Note: the PDK is modified. The flow below ran on IHP SG13G2 with a modified .lib file, in which the cells' delays, pin capacitances and power were randomly rescaled. The results are therefore not those of the original IHP SG13G2. The other PDK files (.lef, .gds, wire RC) are unchanged.

===== config.mk =====
export PLATFORM = ihp-sg13g2
export DESIGN_NAME = serial_paralelo
export DESIGN_NICKNAME = d
export VERILOG_FILES = /design/src/rtl/serial_paralelo.sv
export SDC_FILE = /design/constraint.sdc
export NUM_CORES = 1
export LEC_CHECK = 0
export BUFFER_PORTS_ARGS = -buffer_cell sg13g2_buf_2
export CAP_MARGIN = 20
export CORE_MARGIN = 20
export CORE_UTILIZATION = 50
export DETAILED_ROUTE_END_ITERATION = 8
export LIB_FILES = /design/modified/sg13g2_stdcell_typ_1p20V_25C.lib
export PLACE_DENSITY = 0.72
export SLEW_MARGIN = 25
export SYNTH_ARGS = -nofsm -noshare
export SYNTH_HDL_FRONTEND = slang
export SYNTH_SLANG_ARGS = --single-unit

===== constraint.sdc =====
create_clock -name clk_8f -period 3 [get_ports clk_8f]
set_input_delay 0.3 -clock clk_8f [delete_from_list [all_inputs] [get_ports clk_8f]]
set_output_delay 0.3 -clock clk_8f [all_outputs]
set_load 0.1 [all_outputs]

===== src/rtl/serial_paralelo.sv =====
// serial_paralelo: serial-to-parallel receiver, far end of the parallel-to-serial link.
//
// Samples one serial bit per clk_8f and hunts bit by bit for the COM idle symbol.
// When it finds one, it aligns byte boundaries to that symbol.
// After SYNC_COUNT consecutive aligned COMs the link is declared active.
// From then on every non-COM symbol is emitted as a parallel byte with a valid flag.
//
// Ports
//   clk_8f     in   1      bit clock, all logic on posedge
//   reset      in   1      asynchronous, active-low reset
//   data_in    in   1      serial bit, MSB of each symbol first
//   data_out   out  WIDTH  last received data byte
//   valid_out  out  1      data_out holds a fresh data byte for this symbol period
//   active     out  1      byte alignment achieved and confirmed (sticky until reset)
module serial_paralelo #(
  parameter int unsigned      WIDTH      = 8,
  parameter logic [WIDTH-1:0] COM        = 8'hBC,
  parameter int unsigned      SYNC_COUNT = 4
) (
  input  logic             clk_8f,
  input  logic             reset,
  input  logic             data_in,
  output logic [WIDTH-1:0] data_out,
  output logic             valid_out,
  output logic             active
);

  localparam int unsigned CntW = (WIDTH > 1) ? $clog2(WIDTH) : 1;
  localparam int unsigned ComW = $clog2(SYNC_COUNT + 1);
  localparam logic [CntW-1:0] LastBit = CntW'(WIDTH - 1);

  typedef enum logic [1:0] {StBuscar, StAlinear, StActivo} state_e;

  state_e           state_q, state_d;
  logic [WIDTH-1:0] sr_q, sr_d;
  logic [CntW-1:0]  bit_cnt_q, bit_cnt_d;
  logic [ComW-1:0]  com_cnt_q, com_cnt_d;
  logic [WIDTH-1:0] data_q, data_d;
  logic             valid_q, valid_d;
  logic             active_q, active_d;

  logic [WIDTH-1:0] sym;
  logic             is_com;
  logic             at_boundary;
  logic [CntW-1:0]  bit_cnt_inc;
  logic [ComW-1:0]  com_cnt_inc;

  // The candidate symbol includes the bit being sampled on this edge,
  // so decisions land on the same edge as the symbol's last bit.
  assign sym         = {sr_q[WIDTH-2:0], data_in};
  assign is_com      = (sym == COM);
  assign at_boundary = (bit_cnt_q == LastBit);
  assign bit_cnt_inc = at_boundary ? '0 : bit_cnt_q + CntW'(1);
  assign com_cnt_inc = com_cnt_q + ComW'(1);

  always_comb begin
    state_d   = state_q;
    sr_d      = sym;
    bit_cnt_d = bit_cnt_q;
    com_cnt_d = com_cnt_q;
    data_d    = data_q;
    valid_d   = valid_q;
    active_d  = active_q;

    unique case (state_q)
      StBuscar: begin
        if (is_com) begin
          bit_cnt_d = '0;
          com_cnt_d = ComW'(1);
          state_d   = StAlinear;
        end
      end

      StAlinear: begin
        bit_cnt_d = bit_cnt_inc;
        if (at_boundary) begin
          if (is_com) begin
            com_cnt_d = com_cnt_inc;
            if (com_cnt_inc == ComW'(SYNC_COUNT)) begin
              active_d = 1'b1;
              state_d  = StActivo;
            end
          end else begin
            // Misaligned or broken COM run: drop the partial count and hunt again.
            com_cnt_d = '0;
            state_d   = StBuscar;
          end
        end
      end

      StActivo: begin
        // Alignment is locked here; only boundary symbols are ever examined.
        bit_cnt_d = bit_cnt_inc;
        if (at_boundary) begin
          if (is_com) begin
            valid_d = 1'b0;
          end else begin
            data_d  = sym;
            valid_d = 1'b1;
          end
        end
      end

      default: state_d = StBuscar;
    endcase
  end

  always_ff @(posedge clk_8f or negedge reset) begin
    if (!reset) begin
      state_q   <= StBuscar;
      sr_q      <= '0;
      bit_cnt_q <= '0;
      com_cnt_q <= '0;
      data_q    <= '0;
      valid_q   <= 1'b0;
      active_q  <= 1'b0;
    end else begin
      state_q   <= state_d;
      sr_q      <= sr_d;
      bit_cnt_q <= bit_cnt_d;
      com_cnt_q <= com_cnt_d;
      data_q    <= data_d;
      valid_q   <= valid_d;
      active_q  <= active_d;
    end
  end

  assign data_out  = data_q;
  assign valid_out = valid_q;
  assign active    = active_q;

endmodule

===== ihp-sg13g2_excerpts/config.mk =====
# Excerpt of ihp-sg13g2/config.mk
# A value set with ?= is a default, which the design's own settings replace.
export DONT_USE_CELLS += \
sg13g2_lgcp_1 \
sg13g2_sighold \
sg13g2_slgcp_1 \
sg13g2_dfrbp_2
export IO_PLACER_V ?= Metal2
export IO_PLACER_H ?= Metal3
export MIN_ROUTING_LAYER    ?= Metal2
export MAX_ROUTING_LAYER    ?= Metal5

===== ihp-sg13g2_excerpts/tech.lef =====
# Excerpt of ihp-sg13g2/lef/sg13g2_tech.lef
LAYER Metal2
  TYPE ROUTING ;
  DIRECTION VERTICAL ;
  PITCH 0.48 ;
  WIDTH 0.20 ;
END Metal2
LAYER Metal3
  TYPE ROUTING ;
  DIRECTION HORIZONTAL ;
  PITCH 0.42 ;
  WIDTH 0.20 ;
END Metal3
LAYER Metal4
  TYPE ROUTING ;
  DIRECTION VERTICAL ;
  PITCH 0.48 ;
  WIDTH 0.20 ;
END Metal4
LAYER Metal5
  TYPE ROUTING ;
  DIRECTION HORIZONTAL ;
  PITCH 0.42 ;
  WIDTH 0.20 ;
END Metal5
# Excerpt of ihp-sg13g2/lef/sg13g2_stdcell.lef
SITE CoreSite
  CLASS CORE ;
  SIZE 0.48 BY 3.78 ;
END CoreSite

===== ihp-sg13g2_excerpts/setRC.tcl =====
# Excerpt of ihp-sg13g2/setRC.tcl
# kohm/um and pF/um, for estimates until the routed wires are extracted.
set_layer_rc -layer Metal2 -resistance 2.53519E-03 -capacitance 1.69121E-04
set_layer_rc -layer Metal3 -resistance 1.54329E-03 -capacitance 1.82832E-04
set_layer_rc -layer Metal4 -resistance 6.31424E-04 -capacitance 1.66454E-04
set_layer_rc -layer Metal5 -resistance 6.84051E-04 -capacitance 8.57431E-05
set_wire_rc -signal -resistance 2.07259E-03 -capacitance 1.73072E-04
set_wire_rc -clock -resistance 2.48603E-03 -capacitance 1.44812E-04

===== ihp-sg13g2_excerpts/modified/cells.lib =====
/* Modified .lib (not the original IHP SG13G2 values) */
/* Excerpt of the modified library that the flow read. It holds, for a selection of cell families,
   the type with the most instances after synthesis. It also covers part of the worst setup path
   after layout. Delay tables are given for some arcs of that path, cut to the rows and columns near
   its slews and loads. Where several tables fit an arc's edges, the slowest sets its delay; tables
   that set no delay on this path are left out. Further tables are examples, with their first few
   index points only. Everything else is left out. */
/* /design/modified/sg13g2_stdcell_typ_1p20V_25C.lib (modified) */
library (sg13g2_stdcell_typ_1p20V_25C) {
  delay_model : table_lookup;
  capacitive_load_unit (1,pf);
  leakage_power_unit : "1pW";
  time_unit : "1ns";
  voltage_unit : "1V";
  input_threshold_pct_fall : 50;
  input_threshold_pct_rise : 50;
  nom_voltage : 1.2;
  output_threshold_pct_fall : 50;
  output_threshold_pct_rise : 50;
  slew_lower_threshold_pct_fall : 20;
  slew_lower_threshold_pct_rise : 20;
  slew_upper_threshold_pct_fall : 80;
  slew_upper_threshold_pct_rise : 80;
  power_lut_template (POWER_7x7ds1) {
    variable_1 : input_transition_time;
    variable_2 : total_output_net_capacitance;
  }
  lu_table_template (TIMING_DELAY_7x7ds1) {
    variable_1 : input_net_transition;
    variable_2 : total_output_net_capacitance;
  }
  power_lut_template (passive_POWER_7x1ds1) {
    variable_1 : input_transition_time;
  }
  cell (sg13g2_a21oi_1) {
    area : 9.072;
    cell_leakage_power : 131.649;
    pin (Y) {
      direction : "output";
      function : "!((A1*A2)+B1)";
      max_capacitance : 0.3;
      timing () {
        related_pin : "A1";
        timing_sense : negative_unate;
        timing_type : combinational;
        cell_rise (TIMING_DELAY_7x7ds1) {
          index_1 ("0.0186, 0.0966");
          index_2 ("0.001, 0.0234");
          values ( \
            "0.0839693, 0.319878", \
            "0.13004, 0.37798" \
          );
        }
      }
    }
    pin (A1) {
      direction : "input";
      capacitance : 0.00328517;
    }
    pin (A2) {
      direction : "input";
      capacitance : 0.00332394;
    }
    pin (B1) {
      direction : "input";
      capacitance : 0.00313734;
    }
  }
  cell (sg13g2_and2_1) {
    area : 9.072;
    cell_leakage_power : 122.473;
    pin (X) {
      direction : "output";
      function : "(A*B)";
      max_capacitance : 0.3;
      timing () {
        related_pin : "A";
        timing_sense : positive_unate;
        timing_type : combinational;
        cell_rise (TIMING_DELAY_7x7ds1) {
          index_1 ("0.0186, 0.0966, 0.174");
          index_2 ("0.001, 0.0234, 0.039");
          values ( \
            "0.0881757, 0.179659, 0.237784", \
            "0.130988, 0.223766, 0.28179", \
            "0.159083, 0.252959, 0.311284" \
          );
        }
      }
    }
    pin (A) {
      direction : "input";
      capacitance : 0.00287309;
    }
    pin (B) {
      direction : "input";
      capacitance : 0.00286582;
    }
  }
  cell (sg13g2_buf_1) {
    area : 7.2576;
    cell_leakage_power : 73.9124;
    pin (X) {
      direction : "output";
      function : "A";
      max_capacitance : 0.3;
      timing () {
        related_pin : "A";
        timing_sense : positive_unate;
        timing_type : combinational;
        cell_rise (TIMING_DELAY_7x7ds1) {
          index_1 ("0.0966, 0.174, 0.3294");
          index_2 ("0.039, 0.0648");
          values ( \
            "0.32403, 0.444679", \
            "0.360096, 0.480949", \
            "0.413592, 0.533899" \
          );
        }
      }
    }
    pin (A) {
      direction : "input";
      capacitance : 0.002535;
    }
  }
  cell (sg13g2_buf_2) {
    area : 9.072;
    pin (X) {
      direction : "output";
      function : "A";
      max_capacitance : 0.6;
      timing () {
        related_pin : "A";
        timing_sense : positive_unate;
        timing_type : combinational;
        cell_fall (TIMING_DELAY_7x7ds1) {
          index_1 ("0.0186, 0.0966, 0.174");
          index_2 ("0.001, 0.0468");
          values ( \
            "0.10256, 0.205914", \
            "0.163512, 0.26905", \
            "0.203586, 0.312324" \
          );
        }
      }
    }
    pin (A) {
      direction : "input";
      capacitance : 0.00293357;
    }
  }
  cell (sg13g2_dfrbpq_1) {
    area : 48.9888;
    cell_leakage_power : 617.724;
    pin (Q) {
      direction : "output";
      function : "IQ";
      max_capacitance : 0.3;
      timing () {
        related_pin : "CLK";
        timing_sense : non_unate;
        timing_type : rising_edge;
        cell_rise (TIMING_DELAY_7x7ds1) {
          index_1 ("0.0186, 0.0966");
          index_2 ("0.001, 0.0234");
          values ( \
            "0.198516, 0.281376", \
            "0.246231, 0.329822" \
          );
        }
      }
    }
    pin (CLK) {
      direction : "input";
      capacitance : 0.00382216;
      internal_power () {
        rise_power (passive_POWER_7x1ds1) {
          index_1 ("0.0186, 0.0966");
          values ( \
            "0.0134771, 0.0130058" \
          );
        }
      }
    }
    pin (D) {
      direction : "input";
      capacitance : 0.00195908;
    }
    pin (RESET_B) {
      direction : "input";
      capacitance : 0.00701959;
    }
    ff (IQ,IQN) {
      clear : "RESET_B'";
      clocked_on : "CLK";
      next_state : "D";
    }
  }
  cell (sg13g2_dlygate4sd3_1) {
    area : 16.3296;
    pin (X) {
      direction : "output";
      function : "A";
      max_capacitance : 0.3;
      timing () {
        related_pin : "A";
        timing_sense : positive_unate;
        timing_type : combinational;
        cell_fall (TIMING_DELAY_7x7ds1) {
          index_1 ("0.0186, 0.0966, 0.174");
          index_2 ("0.001, 0.0234");
          values ( \
            "0.603002, 0.734247", \
            "0.675486, 0.806691", \
            "0.736206, 0.867517" \
          );
        }
      }
    }
    pin (A) {
      direction : "input";
      capacitance : 0.00168196;
    }
  }
  cell (sg13g2_inv_1) {
    area : 5.4432;
    cell_leakage_power : 72.4537;
    pin (Y) {
      direction : "output";
      function : "!(A)";
      max_capacitance : 0.3;
      timing () {
        related_pin : "A";
        timing_sense : negative_unate;
        timing_type : combinational;
        cell_rise (TIMING_DELAY_7x7ds1) {
          index_1 ("0.0186, 0.0966, 0.174");
          index_2 ("0.001, 0.0234");
          values ( \
            "0.0306414, 0.126496", \
            "0.0593518, 0.189795", \
            "0.0736944, 0.239935" \
          );
        }
      }
    }
    pin (A) {
      direction : "input";
      capacitance : 0.00263805;
    }
  }
  cell (sg13g2_mux2_2) {
    area : 19.9584;
    cell_leakage_power : 222.69;
    pin (X) {
      direction : "output";
      function : "(!S*A0)+(S*A1)";
      max_capacitance : 0.6;
      timing () {
        related_pin : "S";
        timing_sense : negative_unate;
        timing_type : combinational;
        when : "(A0 * !A1)";
        cell_fall (TIMING_DELAY_7x7ds1) {
          index_1 ("0.174, 0.3294");
          index_2 ("0.001, 0.0468");
          values ( \
            "0.21677, 0.296209", \
            "0.247719, 0.327113" \
          );
        }
      }
      internal_power () {
        related_pin : "S";
        rise_power (POWER_7x7ds1) {
          index_1 ("0.0186, 0.0966, 0.174");
          index_2 ("0.001, 0.0468");
          values ( \
            "0.0177087, 0.0187726", \
            "0.0176637, 0.0186524", \
            "0.0177447, 0.0184314" \
          );
        }
      }
    }
    pin (A0) {
      direction : "input";
      capacitance : 0.00285524;
    }
    pin (A1) {
      direction : "input";
      capacitance : 0.00296153;
    }
    pin (S) {
      direction : "input";
      capacitance : 0.00519345;
    }
  }
  cell (sg13g2_nand2_1) {
    area : 7.2576;
    cell_leakage_power : 50.3723;
    pin (Y) {
      direction : "output";
      function : "!(A*B)";
      max_capacitance : 0.3;
      timing () {
        related_pin : "A";
        timing_sense : negative_unate;
        timing_type : combinational;
        cell_rise (TIMING_DELAY_7x7ds1) {
          index_1 ("0.0186, 0.0966, 0.174");
          index_2 ("0.001, 0.0234");
          values ( \
            "0.031578, 0.120736", \
            "0.0607508, 0.180023", \
            "0.0753092, 0.226998" \
          );
        }
      }
      internal_power () {
        related_pin : "B";
        rise_power (POWER_7x7ds1) {
          index_1 ("0.0186, 0.0966, 0.174");
          index_2 ("0.001, 0.0234");
          values ( \
            "0.00143861, 0.00154742", \
            "0.00132611, 0.00144703", \
            "0.0014119, 0.00140155" \
          );
        }
      }
    }
    pin (A) {
      direction : "input";
      capacitance : 0.00352083;
    }
    pin (B) {
      direction : "input";
      capacitance : 0.00363331;
    }
  }
  cell (sg13g2_nor2_1) {
    area : 7.2576;
    cell_leakage_power : 72.9727;
    pin (Y) {
      direction : "output";
      function : "!(A+B)";
      max_capacitance : 0.3;
    }
    pin (A) {
      direction : "input";
      capacitance : 0.00337515;
    }
    pin (B) {
      direction : "input";
      capacitance : 0.00324016;
    }
  }
  cell (sg13g2_nor3_2) {
    area : 16.3296;
    pin (Y) {
      direction : "output";
      function : "!(A+B+C)";
      max_capacitance : 0.6;
      timing () {
        related_pin : "B";
        timing_sense : negative_unate;
        timing_type : combinational;
        cell_rise (TIMING_DELAY_7x7ds1) {
          index_1 ("0.0186, 0.0966");
          index_2 ("0.001, 0.0468");
          values ( \
            "0.0866947, 0.360989", \
            "0.119586, 0.399974" \
          );
        }
      }
    }
    pin (A) {
      direction : "input";
      capacitance : 0.00639326;
    }
    pin (B) {
      direction : "input";
      capacitance : 0.0063845;
    }
    pin (C) {
      direction : "input";
      capacitance : 0.00618475;
    }
  }
  cell (sg13g2_o21ai_1) {
    area : 9.072;
    cell_leakage_power : 78.5168;
    pin (Y) {
      direction : "output";
      function : "!((A1+A2)*B1)";
      max_capacitance : 0.3;
      timing () {
        related_pin : "A1";
        timing_sense : negative_unate;
        timing_type : combinational;
        cell_rise (TIMING_DELAY_7x7ds1) {
          index_1 ("0.0186, 0.0966, 0.174");
          index_2 ("0.001, 0.0234");
          values ( \
            "0.116304, 0.389111", \
            "0.165906, 0.445496", \
            "0.198158, 0.493751" \
          );
        }
      }
    }
    pin (A1) {
      direction : "input";
      capacitance : 0.00374242;
    }
    pin (A2) {
      direction : "input";
      capacitance : 0.00370807;
    }
    pin (B1) {
      direction : "input";
      capacitance : 0.00356269;
    }
  }
  cell (sg13g2_or2_2) {
    area : 10.8864;
    pin (X) {
      direction : "output";
      function : "(A+B)";
      max_capacitance : 0.6;
      timing () {
        related_pin : "B";
        timing_sense : positive_unate;
        timing_type : combinational;
        cell_fall (TIMING_DELAY_7x7ds1) {
          index_1 ("0.0186, 0.0966, 0.174");
          index_2 ("0.001, 0.0468");
          values ( \
            "0.197613, 0.333515", \
            "0.257007, 0.393333", \
            "0.305371, 0.444145" \
          );
        }
      }
    }
    pin (A) {
      direction : "input";
      capacitance : 0.00250521;
    }
    pin (B) {
      direction : "input";
      capacitance : 0.0023293;
    }
  }
  cell (sg13g2_or3_2) {
    area : 14.5152;
    cell_leakage_power : 114.158;
    pin (X) {
      direction : "output";
      function : "(A+B+C)";
      max_capacitance : 0.6;
      timing () {
        related_pin : "A";
        timing_sense : positive_unate;
        timing_type : combinational;
        cell_rise (TIMING_DELAY_7x7ds1) {
          index_1 ("0.3294, 0.6408");
          index_2 ("0.001, 0.0468, 0.078");
          values ( \
            "0.339018, 0.47917, 0.554565", \
            "0.456111, 0.610692, 0.685272" \
          );
        }
      }
    }
    pin (A) {
      direction : "input";
      capacitance : 0.0026374;
    }
    pin (B) {
      direction : "input";
      capacitance : 0.00257197;
    }
    pin (C) {
      direction : "input";
      capacitance : 0.00244464;
    }
  }
  cell (sg13g2_xor2_1) {
    area : 14.5152;
    cell_leakage_power : 232.869;
    pin (X) {
      direction : "output";
      function : "(A^B)";
      max_capacitance : 0.3;
      timing () {
        related_pin : "A";
        timing_sense : non_unate;
        timing_type : combinational;
        cell_rise (TIMING_DELAY_7x7ds1) {
          index_1 ("0.0186, 0.0966, 0.174");
          index_2 ("0.001, 0.0234, 0.039");
          values ( \
            "0.109231, 0.354641, 0.522721", \
            "0.162452, 0.416207, 0.584834", \
            "0.195021, 0.468032, 0.638071" \
          );
        }
      }
    }
    pin (A) {
      direction : "input";
      capacitance : 0.00764121;
    }
    pin (B) {
      direction : "input";
      capacitance : 0.00683036;
    }
  }
}

# results with the modified .lib
---- Word level (Yosys, flattened, before mapping) ----
Cells that the tools add are included.
word-level totals
  bits of input ports ..................... 3
  logic and storage cells ................. 42
  output and inout port bits .............. 10
  register bits ........................... 25
operators by class
  eq/ne operators ......................... 8
  reduce and logical (&&, ||, !) cells .... 10
  mux-type cells .......................... 13
  add/subtract/negate cells ............... 2
  bitwise operators ....................... 2
operators with widths
  operator               number
  $mux W3                5
  $pmux W3 S2            2
  $eq A8 B8 Y1 const B   1
  $mux W2                4
  $reduce_and A4 Y1      2
  $add A3 B1 Y3 const B  2
  $eq A3 B3 Y1 const B   2
  $pmux W2 S3            1
  $reduce_and A3 Y1      2
  $ne A2 B2 Y1 const B   2
  $reduce_and A2 Y1      2
  $reduce_bool A2 Y1     2
  $ne A3 B3 Y1 const B   1
  $eq A2 B1 Y1 const B   1
  $eq A2 B2 Y1 const B   1
  $logic_not A2 Y1       1
  $not A1 Y1             2
  $reduce_or A2 Y1       1
  $mux W1                1

---- Logic depth before layout (Yosys ltp) ----
  word-level depth ........................ 6
  mapped depth ............................ 5
  mapped depth without buffers ............ 4

---- Least setup slack after synthesis ----
OpenSTA, ideal clock, no wires.
  path type ............................... in2reg
  start ................................... input data_in
  end ..................................... register data_q[0], in the netlist data_out[0]
  setup slack ............................. 1.409 ns
  stages on the path ...................... 5
  arrival time ............................ 1.427 ns
  library setup time ...................... 0.164 ns
  path buffers ............................ 1
  data required time ...................... 2.836 ns
  path through ............................ or2_2 nor3_2 or3_2 buf_8 mux2_2
on the way
  word-level cells in the longest chain between the ends .. 3
ends and longest elaborated chain
  element                      RTL line  text
  start: declaration           22        input logic data_in,
  $eq A8 B8 Y1                 51        assign is_com = (sym == COM);
  $not A1 Y1 (no line)         --
  $reduce_and A3 Y1 (no line)  --
  end signal: assignment       122       data_q <= data_d;
  end: declaration             38        logic [WIDTH-1:0] data_q, data_d;
Several ways; a longest one is shown, not always the timed one.
A chain may end at the register's enable or synchronous reset.

---- Worst setup path in the final report ----
  start ................................... input data_in
  end ..................................... register data_q[4], in the netlist data_out[4]
on the way
  word-level cells in the longest chain between the ends .. 3
ends and longest elaborated chain
  element                      RTL line
  $eq A8 B8 Y1                 51
  $not A1 Y1 (no line)         --
  $reduce_and A3 Y1 (no line)  --
No other way between the ends.

---- The excerpt's cells in the synthesized netlist ----
instances and area
  library cell                   number  area of all instances (µm²)
  dfrbpq_1                       25      1224.7
  mux2_2                         8       159.7
  nand2_1                        8       58.1
  inv_1                          6       32.7
  a21oi_1                        5       45.4
  o21ai_1                        5       45.4
  nor2_1                         4       29.0
  or3_2                          2       29.0
  and2_1                         2       18.1
  buf_1                          2       14.5
  nor3_2                         1       16.3
  xor2_1                         1       14.5
  or2_2                          1       10.9
  buf_2                          1       9.1
  types not in the excerpt (10)  22      264.8
  total                          93      1972.1

---- Cell delays on the worst setup path of the routed design ----
Loads are pin plus wire capacitance. Wire resistance can move a delay away from a plain table lookup.
start of the path
  path type ............................... in2reg
  arrival at the input port ............... 0.3000 ns
arcs
  library cell   timing arc  edges         wire delay to the input (ns)  input slew (ns)  fanout  load capacitance (pF)  arc delay (ns)
  dlygate4sd3_1  A -> X      fall -> fall  0.0000                        0.0001           1       0.0034                 0.5998
  buf_2          A -> X      fall -> fall  0.0000                        0.0639           3       0.0112                 0.1612
  or2_2          B -> X      fall -> fall  0.0001                        0.0517           3       0.0167                 0.2695
  nor3_2         B -> Y      fall -> rise  0.0001                        0.0896           6       0.0305                 0.2965
  or3_2          A -> X      rise -> rise  0.0005                        0.3381           4       0.0232                 0.4103
  buf_1          A -> X      rise -> rise  0.0002                        0.1167           6       0.0406                 0.3407
  mux2_2         S -> X      rise -> fall  0.0006                        0.2868           1       0.0060                 0.2479
end of the path
  arrival time ............................ 2.6275 ns
  data required time ...................... 3.2857 ns
  setup slack ............................. 0.6582 ns

# results with the modified .lib
==> flow_metrics.env <==
export IMPL_dr_wl_metal4_microns=75
export IMPL_tightest_slew_ns=0.470
export IMPL_endpoint_kind="flop"
export IMPL_hold_viol=0
export IMPL_cts_buffers=5
export IMPL_clock_sinks=25
export IMPL_worstPathArrival_ns=2.63
export IMPL_rrSetupSlack_ns=0.90
export IMPL_nWellTaps=0
export IMPL_grt_pass1_vias=788
export IMPL_fmax_mhz=427
export IMPL_vias=744
export IMPL_nets=120
export IMPL_syn_cell_area_sq_um=1970
export IMPL_cts_setup_buffers=0
export IMPL_cap_violations=0
export IMPL_synth_top_area_share_pct=62.1
export IMPL_fin_skew_ns=0.00998
export IMPL_finalSetupViolations=0
export IMPL_slew_limit_headroom_pct=81.2
export IMPL_status="finished clean"
export IMPL_antenna_found_initial=0
export IMPL_maxSlewViolCount=0
export IMPL_setup_tns_ns=0
export IMPL_cts_resized=0
export IMPL_routed_wl_metal3_mm=1.30
export IMPL_synth_flop_cell="dfrbpq_1"
export IMPL_rsz0062_at_grt="false"
export IMPL_gp_congestion=0.489
export IMPL_grt_overflow=0
export IMPL_layout_drive_gt1_share_pct=27.1
export IMPL_yosys_top_cells_area="dfrbpq_1 (62%), mux2_2 (8.1%), a221oi_1 (2.9%)"
export IMPL_core_sq_um=3540
export IMPL_grt_pass1_wl_mm=4.66
export IMPL_layout_commonest_cell="dfrbpq_1"
export IMPL_critPathRequiredTime_ns=3.29
export IMPL_root_buffer="buf_2"
export IMPL_ys_seq_area_share_pct=62.1
export IMPL_n_antenna_cell=0
export IMPL_synth_distinct_cells=24
export IMPL_dp_hpwl_mm=2.10
export IMPL_mostFrequentLayoutCells="dfrbpq_1 (25), buf_2 (17), nand2_1 (8), mux2_2 (8), buf_1 (8)"
export IMPL_powerDensity_nw_per_um2=350
export IMPL_r2r_cells=5
export IMPL_peakVddDrop_uv=1860
export IMPL_wl_per_cell_microns=23.3
export IMPL_drt_pass1_iterations=4
export IMPL_synth_top_area_cell="dfrbpq_1"
export IMPL_worstSkewPairLatency_ns=0.41
export IMPL_die_w_microns=103
export IMPL_drcViolationCount=0
export IMPL_io_pins=13
export IMPL_syn_avg_cell_area_sq_um=21.2
export IMPL_drtIter0Drc=82
export IMPL_ys_warnings_count=1
export IMPL_port_buffers=12
export IMPL_power_leakage_nw=82.7
export IMPL_start_util_pct=55.7
export IMPL_stdcell_count=118
export IMPL_synth_cells=93
export IMPL_synth_net_count=96
export IMPL_ys_ff_latch=25
export IMPL_hold_class="in2async"
export IMPL_htreeDepth=2
export IMPL_start_kind="input pin"
export IMPL_rows=15
export IMPL_period_share_pct=78.1
export IMPL_fanout_violations=0
export IMPL_syn_to_final_growth_pct=11.4
export IMPL_cp_max_fo=6
export IMPL_fp_dieH_microns=103
export IMPL_placedCellCount=109
export IMPL_clockBufferDepth=2
export IMPL_reg2reg_from="sr_q[1]"
export IMPL_path_clk_slew_ns=0.15
export IMPL_grt_max_degree=9
export IMPL_path_class="in2reg"
export IMPL_drt_metal2_wl_mm=1.37
export IMPL_reg2reg_to="data_out[4]"
export IMPL_track_usage_pct=4.16
export IMPL_period_needed_ns=2.34
export IMPL_cts_tree="built"
export IMPL_vias_per_cell=6.31
export IMPL_drt_total_wl_mm=2.75
export IMPL_die_area_sq_um=10600
export IMPL_ant_nets=0
-- power breakdown --
part | total, mW | switching (mW) | internal (mW)
Clock | 0.140 | 0.0856 | 0.0545
Sequential | 0.578 | 0.0137 | 0.565
Combinational | 0.0510 | 0.0298 | 0.0212
Total | 0.769 | 0.129 | 0.640
-- flip-flops by register name, indices dropped and copies added, names as in the netlist --
name / flops
data_out: 8
bit_cnt_q: 3
state_q: 2
active: 1
valid_out: 1
sr_q: 7
com_cnt_q: 3
-- logic make-up after synthesis --
kind of cell / count (synthesis) / share of synthesized area [%]
xor+xnor: 1 / 0.736
simple gates: 29 / 13.6
buf+inv: 10 / 4.05
compound gates: 19 / 10.5
flops: 25 / 62.1
mux: 9 / 9.02
-- layout make-up --
class,instances,area (sq um)
inverters,6,32.7
flip-flops and latches,25,1220
multi-input cells,58,668
fillers,175,1340
repair buffers,21,183
clock buffers,8,88.9
-- what timing repair did --
| action | CTS | global route |
|---|---|---|
| endpoints found under the setup margin | 0 | 0 |
| endpoints found under the hold margin | 0 | 1 |
| hold buffers | 0 | 1 |
-- stage by stage --
stage          utilization (%)  power, mW  hold WS (ns)  instance area [sq um]  worst slack, ns
2_1_floorplan                -      0.630         0.262                   1970             1.41
3_3_place_gp              59.1      0.644         0.274                   2090            0.981
3_5_place_dp              59.1      0.646         0.270                   2090            0.882
4_1_cts                   61.6      0.772        0.0155                   2180            0.889
5_1_grt                   62.1      0.795         0.114                   2200            0.613
6_report                  62.1      0.769         0.160                   2200            0.658
-- how the worst max path moves through the flow --
stage / startpoint / slack, ns / depth (start not counted) / to
after detailed placement: data_in / 0.88 / 6 / data_out[4]
after floorplan: data_in / 1.41 / 5 / data_out[0]
after global placement: data_in / 0.98 / 6 / data_out[5]
after CTS: sr_q[1] / 0.89 / 5 / data_out[4]
final: data_in / 0.66 / 7 / data_out[4]
after global routing: data_in / 0.61 / 7 / data_out[4]
-- critical path, cell delays in order --
cell	delay, ns
dlygate4sd3_1	0.60
buf_2	0.16
or2_2	0.27
nor3_2	0.30
or3_2	0.41
buf_1	0.34
mux2_2	0.25
-- Yosys cell counts (2+ instances only) --
master and count:
dfrbpq_1 25, mux2_2 8, nand2_1 8, inv_1 6, a21oi_1 5, o21ai_1 5, a221oi_1 4, nor2_1 4
a22oi_1 3, nand2b_1 3, nand3_1 3, a21o_1 2, and2_1 2, buf_1 2, nand4_1 2, nor4_1 2
or3_2 2
-- layer usage --
metal / vias up / track usage, % / part of all wire (%)
Metal5: - / 0 / 0
Metal4: 0 / 0 / 2.7
Metal3: 19 / 7.01 / 47
Metal2: 328 / 10.0 / 50
Metal1: 397 / - / -
(Power assumes the default switching activity.)
